**src/rtl/phase_sampler.sv**
```systemverilog
// Phase readout for the coupled oscillator array: resynchronises N oscillator
// outputs, counts per-oscillator mismatches against oscillator 0 over a window.
module phase_sampler #(
  parameter int          N              = 8,
  parameter int          SYNC_STAGES    = 2,
  parameter int          CNT_WIDTH      = 16,
  parameter logic [7:0]  READ_ADDR_MASK = 8'h03
) (
  input  logic                 clk,
  input  logic                 axi_rst,
  input  logic                 ising_rstn,
  input  logic [N-1:0]         osc_in,
  input  logic                 start,
  input  logic [CNT_WIDTH-1:0] window,
  output logic                 busy,
  output logic                 done,
  output logic                 valid,
  output logic [N-1:0]         spins,
  input  logic [31:0]          rd_addr,
  output logic [31:0]          rdata
);

  // Handshake: start is a single-cycle request, honoured only in IDLE with
  // ising_rstn high; done pulses for exactly one cycle (RESOLVE) per result.
  typedef enum logic [1:0] {IDLE = 2'd0, FLUSH = 2'd1, SAMPLE = 2'd2, RESOLVE = 2'd3} state_t;

  localparam logic [CNT_WIDTH-1:0] ONE        = CNT_WIDTH'(1);
  localparam logic [CNT_WIDTH-1:0] FLUSH_LAST = CNT_WIDTH'(SYNC_STAGES - 1);

  state_t               state, state_nxt;
  logic [N-1:0]         sync_q [SYNC_STAGES];
  logic [N-1:0]         s, x;
  logic [CNT_WIDTH-1:0] win, tick;
  logic [CNT_WIDTH-1:0] cnt [N];
  logic                 accept;
  logic [7:0]           idx;
  logic                 unused_addr;

  assign s      = sync_q[SYNC_STAGES-1];
  assign x      = s ^ {N{s[0]}};
  assign accept = (state == IDLE) && start && ising_rstn;
  assign done   = (state == RESOLVE);

  always_ff @(posedge clk or posedge axi_rst) begin
    if (axi_rst) begin
      for (int k = 0; k < SYNC_STAGES; k++) sync_q[k] <= '0;
    end else begin
      sync_q[0] <= osc_in;
      for (int k = 1; k < SYNC_STAGES; k++) sync_q[k] <= sync_q[k-1];
    end
  end

  always_comb begin
    state_nxt = state;
    case (state)
      IDLE:    if (accept) state_nxt = FLUSH;
      FLUSH: begin
        if (!ising_rstn)              state_nxt = IDLE;
        else if (tick == FLUSH_LAST)  state_nxt = (win == '0) ? RESOLVE : SAMPLE;
      end
      SAMPLE: begin
        if (!ising_rstn)              state_nxt = IDLE;
        else if (tick == win - ONE)   state_nxt = RESOLVE;
      end
      RESOLVE: state_nxt = IDLE;
      default: state_nxt = IDLE;
    endcase
  end

  always_ff @(posedge clk or posedge axi_rst) begin
    if (axi_rst) begin
      state <= IDLE;
      busy  <= 1'b0;
      valid <= 1'b0;
      spins <= '0;
      win   <= '0;
      tick  <= '0;
      for (int i = 0; i < N; i++) cnt[i] <= '0;
    end else begin
      state <= state_nxt;
      case (state)
        IDLE: begin
          if (accept) begin
            win   <= window;
            tick  <= '0;
            valid <= 1'b0;
            busy  <= 1'b1;
            for (int i = 0; i < N; i++) cnt[i] <= '0;
          end
        end
        FLUSH: begin
          if (!ising_rstn)             busy <= 1'b0;
          else if (tick == FLUSH_LAST) tick <= '0;
          else                         tick <= tick + ONE;
        end
        SAMPLE: begin
          // An abort leaves the partial counts visible for debug reads.
          if (!ising_rstn) begin
            busy <= 1'b0;
          end else begin
            tick <= tick + ONE;
            for (int i = 0; i < N; i++)
              if (x[i] && (cnt[i] != '1)) cnt[i] <= cnt[i] + ONE;
          end
        end
        RESOLVE: begin
          // Strict majority: exactly half mismatching resolves to 0.
          for (int i = 0; i < N; i++) spins[i] <= (cnt[i] > (win >> 1));
          valid <= 1'b1;
          busy  <= 1'b0;
        end
        default: ;
      endcase
    end
  end

  assign idx         = rd_addr[9:2];
  assign unused_addr = ^{rd_addr[23:10], rd_addr[1:0]};

  always_comb begin
    rdata = 32'h0;
    if (rd_addr[31:24] == READ_ADDR_MASK) begin
      if (idx == 8'd0)      rdata = {29'b0, (state == IDLE), valid, busy};
      else if (idx == 8'd1) rdata = 32'(spins);
      else if (idx == 8'd2) rdata = 32'(win);
      else begin
        for (int i = 0; i < N; i++)
          if (idx == 8'(3 + i)) rdata = 32'(cnt[i]);
      end
    end
  end

endmodule

```
**config.mk**
```make
export PLATFORM = ihp-sg13g2
export DESIGN_NAME = phase_sampler
export DESIGN_NICKNAME = d
export VERILOG_FILES = /design/src/rtl/phase_sampler.sv
export SDC_FILE = /design/constraint.sdc
export NUM_CORES = 1
export LEC_CHECK = 0
export BUFFER_PORTS_ARGS = -buffer_cell sg13g2_buf_4
export CAP_MARGIN = 20
export CORE_MARGIN = 24
export CORE_UTILIZATION = 40
export DETAILED_ROUTE_END_ITERATION = 6
export SKIP_LAST_GASP = 1
export SYNTH_ARGS = -nofsm -noshare
export SYNTH_HDL_FRONTEND = slang
export SYNTH_SLANG_ARGS = --single-unit
export TNS_END_PERCENT = 10
```
**constraint.sdc**
```tcl
create_clock -name clk -period 4.55 [get_ports clk]
set_input_delay 0.6825 -clock clk [delete_from_list [all_inputs] [get_ports clk]]
set_output_delay 0.6825 -clock clk [all_outputs]
set_load 0.05 [all_outputs]
```
==> results.cfg, run 1 <==
[timing]
hold_viol = 0
worst_slack_ns = 1.44
drv_slew = 0
tns_ns = 0
drv_fanout = 1
tightest_slew_ns = 0.635
period_needed_ns = 3.11
rsz0062_at_grt = no
finalSetupViolations = 0
min_period_over_period_pct = 68.3
whs_ns = 0.189
fmax_mhz = 322
finClkSkew_ns = 0.00783
slew-limit-headroom_pct = 74.7

[clock_network]
clk_latency_ns = 0.38
path_clk_slew_ns = 0.03
cts_resized = 0
clockBufferDepth = 3
cts_root_buf = buf_8
cts.sinks = 188
hold_buffers = 0
cts_buffers = 49
cts_max_level = 5
cts_tree = built
cts_setup_buffers = 0

[critical_path]
endpoint_kind = output port
max_stage_delay_ns = 0.36
rr_startpoint = state[1]
crit_top_cell = buf_4
rrSetupSlack_ns = 2.43
cpMaxStageDelayCell = nor3_1
worstPathArrival_ns = 2.43
crit_family = simple AND/OR/NAND/NOR gates
cp_num_buf_inv = 3
path_max_fanout = 8
required_ns = 3.87
start_kind = primary input
path_cells = buf_4 -> or4_1 -> nor3_1 -> and3_1 -> buf_1 -> a221oi_1 -> a21oi_1 -> buf_4
critPathKind = primary input to output port
r2r_end = cnt[84]
reg2reg_depth = 9

[place]
postPlaceCellArea_um2 = 25900
post-place-ws_ns = 1.46
portBuffers = 70
place_hpwl_um = 52000
routabilityCongestion = 0.516

[routing]
drt-initial-drc-count = 1048
num_vias = 13760
wire_per_inst_um = 34.3
drcViolationCount = 0
dr.pass1.iters = 5
ant_nets = 0
wirelength_um = 66000
vias_per_cell = 7.15

[layout]
drive_gt1_share_pct = 7.43
syn2layout_area_growth_pct = 2.08
nets = 1982
finalInstanceArea_um2 = 27500
final_cell_mix = 254 x o21ai_1, 188 x dfrbpq_1, 177 x buf_1
layout_commonest_cell = o21ai_1
num_antenna_cells = 0

[logic_synthesis]
netlist_area_um2 = 26900
ys_seq_area_share_pct = 34.2
synth_ff_type = dfrbpq_1
synth.distinct_cells = 41
netlist_instances = 1911
synth-seq-cells = 188
yosysWarnings = 1
syn_avg_cell_area_um2 = 14.1

[global_routing]
grt_usage_pct = 9.02
grt_pass1_wl_um = 97300
grt_max_degree = 17
grt_pass1_vias = 12974
antenna_found_initial = 0
grt_overflow_total = 0

[power]
ir_drop_uv = 5430
power_density_nw_per_um2 = 199
power.leakage_uw = 2.51

[floorplan]
start_util_pct = 41.0
io-pin-count = 103
die_h_um = 307
num_rows = 67
dieWidth_um = 307
die_area_um2 = 94500
taps = 0
fp.coreArea_um2 = 65600

[status]
status = finished with violations
violations = fanout limit

[worst_hold_path]
hp-class = flip-flop to flip-flop
min_to = s[3]
holdPathStages = 0
hp-start = sync_q[11]

[run]
maxCapViolCount = 0
metrics by stage:
stage                     util, %  instances  power (uW)
after detailed placement     39.5       1871        3870
final                        41.8       1924        5460
after global routing         41.8       1924        5680
after global placement       39.5       1871        3840
after CTS                    41.8       1924        5460
after floorplan                 -       1926        3530
per-layer routing:
layer | part of all wire (%) | wire length (um) | GRT usage (%)
Metal3 | 45 | 29700 | 14.7
Metal4 | 6.9 | 4530 | 0.502
Metal2 | 48 | 31700 | 21.6
Metal5 | 0.092 | 61 | 0
cells in the mapped netlist (54+ instances only):
cell,instances,area (um^2)
buf_2,81,735
nor2b_1,82,744
buf_1,141,1020
a21oi_1,109,989
inv_1,69,376
nand3_1,86,780
nand2_1,126,914
nand2b_1,68,617
dfrbpq_1,188,9210
o21ai_1,254,2300
xor2_1,54,784
nor2_1,128,929
cells by family (layout without fill, tap and decap cells):
kind of cell | Yosys count | after routing | synth area share, %
and+or+nand+nor | 737 | 737 | 25.2
DFF | 188 | 188 | 34.2
xor gates and xnor gates | 98 | 98 | 5.29
AOI/OAI and AO/OA | 474 | 474 | 17.4
other | 1 | 16 | 0.0270
muxes | 42 | 42 | 3.87
buffers and inverters | 371 | 369 | 13.9
registers in the layout (all words and copies together), names as in the netlist:
register,count
cnt,128
tick,16
win,16
s,8
spins,8
sync_q,8
state,2
busy,1
valid,1
layout make-up:
cell class | instances | area, um^2
Tie cell | 16 | 116
Multi-Input combinational cell | 1351 | 13900
Clock inverter | 4 | 21.8
Timing Repair Buffer | 247 | 2300
Sequential cell | 188 | 9210
Clock buffer | 49 | 1500
Fill cell | 4091 | 38200
Inverter | 69 | 376
report_power, final:
part	switching [uW]	internal [uW]	total (uW)
logic	834	493	1330
clock network	540	1050	1590
registers	148	2400	2550
worst max path at each step:
stage / from / end / slack [ns] / cells past startpoint
3_5_place_dp: rd_addr[8] / rdata[10] / 1.46 / 8
4_1_cts: rd_addr[8] / rdata[10] / 1.46 / 8
6_report: rd_addr[8] / rdata[10] / 1.44 / 8
2_1_floorplan: axi_rst / busy / 0.47 / 1
3_3_place_gp: rd_addr[8] / rdata[11] / 1.48 / 8
5_1_grt: rd_addr[8] / rdata[11] / 1.32 / 8
Note: power is estimated with default switching activity, not from simulation.
==> run 2, diff against run 1 <==
ABC_AREA = 1   (was default)
clock period = 2.7 ns   (was 4.55 ns; I/O delays follow)
==> results.cfg, run 2 <==
[status]
status = finished with violations
violations = fanout limit

[critical_path]
start_kind = primary input
worstPathArrival_ns = 1.99
critPathKind = primary input to output port
path_max_fanout = 7
path_cells = buf_4 -> or4_1 -> nor3_1 -> nand2_1 -> inv_1 -> buf_1 -> a22oi_1 -> nand2_1 -> a221oi_1 -> a21oi_1 -> buf_4
required_ns = 2.30
cpMaxStageDelayCell = or4_1
crit_family = simple AND/OR/NAND/NOR gates
endpoint_kind = output port
cp_num_buf_inv = 4
max_stage_delay_ns = 0.28

[floorplan]
io-pin-count = 103
die_h_um = 298
dieWidth_um = 298
fp.coreArea_um2 = 61300
die_area_um2 = 88600
taps = 0
start_util_pct = 40.6
num_rows = 65

[clock_network]
clk_latency_ns = 0.38
cts_resized = 0
path_clk_slew_ns = 0.03
cts_tree = built
clockBufferDepth = 3
cts_buffers = 49
cts_setup_buffers = 0
cts_root_buf = buf_8
cts_max_level = 5
cts.sinks = 188
hold_buffers = 0

[global_routing]
grt_max_degree = 17
grt_pass1_vias = 13206
antenna_found_initial = 0
grt_pass1_wl_um = 97600
grt_usage_pct = 9.59
grt_overflow_total = 0

[logic_synthesis]
ys_seq_area_share_pct = 37.0
synth.distinct_cells = 35
syn_avg_cell_area_um2 = 12.5
netlist_instances = 1994
synth.most_common_cell = nand2_1
synth-simple-area-share_pct = 34.0
yosysWarnings = 1
synth_ff_type = dfrbpq_1
synth_comb_area_leader = simple AND/OR/NAND/NOR gates
synth_xor_area_share_pct = 1.17
netlist_area_um2 = 24900
ys_top_cells_by_area = dfrbpq_1 37%, nand2_1 9.0%, nor2_1 7.7%, o21ai_1 7.0%, inv_1 4.7%
synth_compound_area_share_pct = 14.6
synth-seq-cells = 188
synth_largest_area_cell = dfrbpq_1
synth_top_cell_area_share_pct = 37.0
synthTopCellsByCount = 310 x nand2_1, 263 x nor2_1, 216 x inv_1
synthMuxAreaShare_pct = 0

[routing]
vias_per_cell = 6.68
dr_wl_metal3_um = 29900
dr.pass1.iters = 5
highest_layer = Metal5
wirelength_um = 65700
drt-initial-drc-count = 1087
wl_metal4_um = 5730
wl_metal2_um = 29800
wire_per_inst_um = 31.7
drcViolationCount = 0
num_vias = 13847
ant_nets = 0

[layout]
post-route-util_pct = 43.4
num_antenna_cells = 0
reg_top3 = cnt x128, tick x16, win x16
stdcell_count = 2073
layout_commonest_cell = nand2_1
drive_gt1_share_pct = 10.8
largest-register = cnt
final_cell_mix = 310 x nand2_1, 263 x nor2_1, 219 x inv_1
largest_reg_flops = 128
nets = 2131
syn2layout_area_growth_pct = 6.79

[timing]
drv_slew = 0
finalSetupViolations = 0
tightest_slew_ns = 0.379
slew-limit-headroom_pct = 84.9
drv_fanout = 1
finClkSkew_ns = 0.0103
rsz0062_at_grt = no
hold_viol = 0
period_needed_ns = 2.40
min_period_over_period_pct = 88.8
tns_ns = 0
fmax_mhz = 417

[power]
power.leakage_uw = 2.27
ir_drop_uv = 15900
power_density_nw_per_um2 = 364

[worst_hold_path]
hp-class = primary input to flip-flop

[place]
routabilityCongestion = 0.585
place_hpwl_um = 52700
portBuffers = 70
place_inst = 2020

[run]
maxCapViolCount = 0
-- run 2: cell types whose count changed after synthesis, sizes merged, moves of 28 or more --
cell	delta
nand2	+240
inv	+148
nor2	+145
buf	-87
nor2b	-70
o21ai	-62
nor3	+58
xor2	-53
and2	-43
nand2b	-32
mux2	-28
-- run 2: path summary, 6_finish.rpt --
check,slack (ns),end,startpoint,depth (start not counted)
max in group asynchronous,1.67,sync_q[10],axi_rst,5
hold / removal,0.11,sync_q[9],osc_in[1],1
setup / recovery,0.30,rdata[10],rd_addr[8],11
min in group asynchronous,0.43,cnt[67],axi_rst,3
hold reg to reg,0.19,s[4],sync_q[12],0
setup reg to reg,0.44,cnt[110],cnt[98],17
-- run 2: metrics by stage --
| step | total power, uW | worst slack (ns) | hold WS (ns) | area (um^2) |
|---|---|---|---|---|
| 3_3_place_gp | 6890 | 0.345 | 0.185 | 25100 |
| 5_1_grt | 10000 | 0.157 | 0.0621 | 26600 |
| 4_1_cts | 9620 | 0.321 | 0.0807 | 26600 |
| 3_5_place_dp | 6940 | 0.327 | 0.184 | 25100 |
| 2_1_floorplan | 6180 | 0.466 | 0.184 | 25000 |
| 6_report | 9680 | 0.302 | 0.107 | 26600 |
-- run 2: report_power, final --
part | internal [uW] | total, uW | switching [uW]
Sequential | 4130 | 4400 | 274
Clock | 1760 | 2690 | 924
Combinational | 724 | 2590 | 1870
-- run 2: worst reg2reg max path: stages (launching register included) --
cell	delay [ns]
dfrbpq_1	0.27
inv_1	0.16
nor3_2	0.16
nand2_2	0.11
nor3_2	0.14
nand2_2	0.12
nor3_2	0.12
nand2_2	0.09
nor2b_2	0.09
nand2_2	0.09
nor2_2	0.08
nand2_2	0.07
nor2_2	0.05
o21ai_1	0.09
nand2_2	0.13
buf_1	0.21
nand2_2	0.07
o21ai_1	0.05
-- run 2: kinds of logic after synthesis --
logic type                Yosys count
and+or+nand+nor                   982
other                               1
buffers and inverters             432
AOI/OAI and AO/OA                 371
DFF                               188
xor gates and xnor gates           20
-- run 2: layer usage --
metal,vias up,track usage [%]
Metal5,-,0
Metal4,31,1.01
Metal3,667,15.9
Metal2,6381,22.2
Metal1,6768,-
-- run 2: layout make-up --
class                      instances  area [um^2]
clock buffer                      49         1500
clock inverter                     4         21.8
fill                            3850        34700
inverter                         217         1190
multi-input combinational       1373        12400
sequential                       188         9210
tie                               16          116
timing repair buffer             226         2160
==> run 3, diff against run 2 <==
SETUP_SLACK_MARGIN = 0.4   (was default)
==> results.cfg, run 3 (synthesized netlist as in run 2, its figures left out) <==
[routing]
num_vias = 13911
vias_per_cell = 6.68
wirelength_um = 65800
wl_metal2_um = 29500
drcViolationCount = 0
highest_layer = Metal5
dr.pass1.iters = 4
dr_wl_metal3_um = 30100
drt-initial-drc-count = 1102
wl_metal4_um = 6070
wire_per_inst_um = 31.6
ant_nets = 0

[layout]
layout_commonest_cell = nand2_1
reg_top3 = cnt x128, tick x16, win x16
final_cell_mix = 309 x nand2_1, 263 x nor2_1, 215 x inv_1
largest_reg_flops = 128
largest-register = cnt
finalInstanceArea_um2 = 26700
num_antenna_cells = 0
drive_gt1_share_pct = 11.7
nets = 2140
syn2layout_area_growth_pct = 7.31
fillerInstances = 3845

[clock_network]
hold_buffers = 0
cts_max_level = 5
path_clk_slew_ns = 0.03
cts_root_buf = buf_8
clk_latency_ns = 0.38
cts.sinks = 188
clockBufferDepth = 3
cts_buffers = 49
cts_tree = built

[global_routing]
grt_pass1_vias = 13209
grt_max_degree = 17
grt_usage_pct = 9.59
grt_pass1_wl_um = 97600
grt_overflow_total = 0
antenna_found_initial = 0

[place]
portBuffers = 70
routabilityCongestion = 0.585
place_hpwl_um = 52700
postPlaceCellArea_um2 = 25100

[critical_path]
r2r_end = cnt[79]
required_ns = 2.30
critPathKind = primary input to output port
rrSetupSlack_ns = 0.49
worstPathArrival_ns = 1.87
reg2reg_depth = 18
start_kind = primary input
endpoint_kind = output port
rr_startpoint = cnt[65]
path_max_fanout = 8

[timing]
tns_ns = 0
fmax_mhz = 440
finalSetupViolations = 0
period_needed_ns = 2.27
hold_viol = 0
whs_ns = 0.107
slew-limit-headroom_pct = 84.5
rsz0062_at_grt = yes
drv_slew = 0
drv_fanout = 1
tightest_slew_ns = 0.389
min_period_over_period_pct = 84.2
finClkSkew_ns = 0.00921

[floorplan]
num_rows = 65
fp.coreArea_um2 = 61300
start_util_pct = 40.6
die_area_um2 = 88600
taps = 0
die_h_um = 298
io-pin-count = 103
dieWidth_um = 298

[worst_hold_path]
hp-class = primary input to flip-flop
hp-start = osc_in[1]
min_to = sync_q[9]
holdPathStages = 1

[status]
status = finished with violations
violations = fanout limit

[power]
power.leakage_uw = 2.27
ir_drop_uv = 15800
power_density_nw_per_um2 = 363
p_total_uw = 9700

[run]
maxCapViolCount = 0
==> run 3: metal layers <==
metal,vias to the layer above,global-route usage [%]
Metal5,-,0
Metal4,16,1.01
Metal3,691,15.9
Metal2,6429,22.2
Metal1,6775,-
==> run 3: repair_timing <==
action,4_1_cts,5_1_grt
gates resized for setup,1,20
hold endpoints to repair,0,0
endpoints found under the setup margin,14,75
setup buffers,0,9
pin swaps,0,2
==> run 3: how the worst max path moves through the flow <==
stage,cells past startpoint,end,startpoint,slack (ns)
final,10,rdata[2],rd_addr[8],0.43
after global routing,16,cnt[83],cnt[80],0.30
after CTS,11,rdata[14],rd_addr[8],0.37
after detailed placement,11,rdata[8],rd_addr[8],0.33
after global placement,11,rdata[10],rd_addr[8],0.35
after floorplan,1,busy,axi_rst,0.47
==> run 3: layout make-up <==
class / instances / area, um^2 / area share [%]
multi-input cells: 1373 / 12400 / 46.5
inverters: 217 / 1200 / 4.47
flip-flops and latches: 188 / 9210 / 34.5
clock buffers: 49 / 1500 / 5.62
clock inverters: 4 / 21.8 / 0.0814
repair buffers: 235 / 2250 / 8.42
tie cells: 16 / 116 / 0.434
==> run 3: critical path, cell delays in order <==
cell and delay (ns):
buf_4 0.05, or4_1 0.29, nor3_2 0.15, nand2_1 0.10, inv_1 0.09, buf_1 0.19
a221oi_1 0.14, nand4_1 0.10, nor2b_1 0.17, buf_4 0.17
==> run 3: where the power goes <==
group | total, uW | switching, uW | internal, uW
sequential | 4400 | 277 | 4130
combinational | 2610 | 1870 | 735
clock | 2690 | 925 | 1760
==> run 3: through the flow <==
stage / std cells / setup slack (ns) / util, %
after floorplan: 2009 / 0.466 / -
after global placement: 2020 / 0.345 / 40.9
after detailed placement: 2020 / 0.327 / 40.9
after CTS: 2073 / 0.375 / 43.4
after global routing: 2082 / 0.303 / 43.6
final: 2082 / 0.427 / 43.6
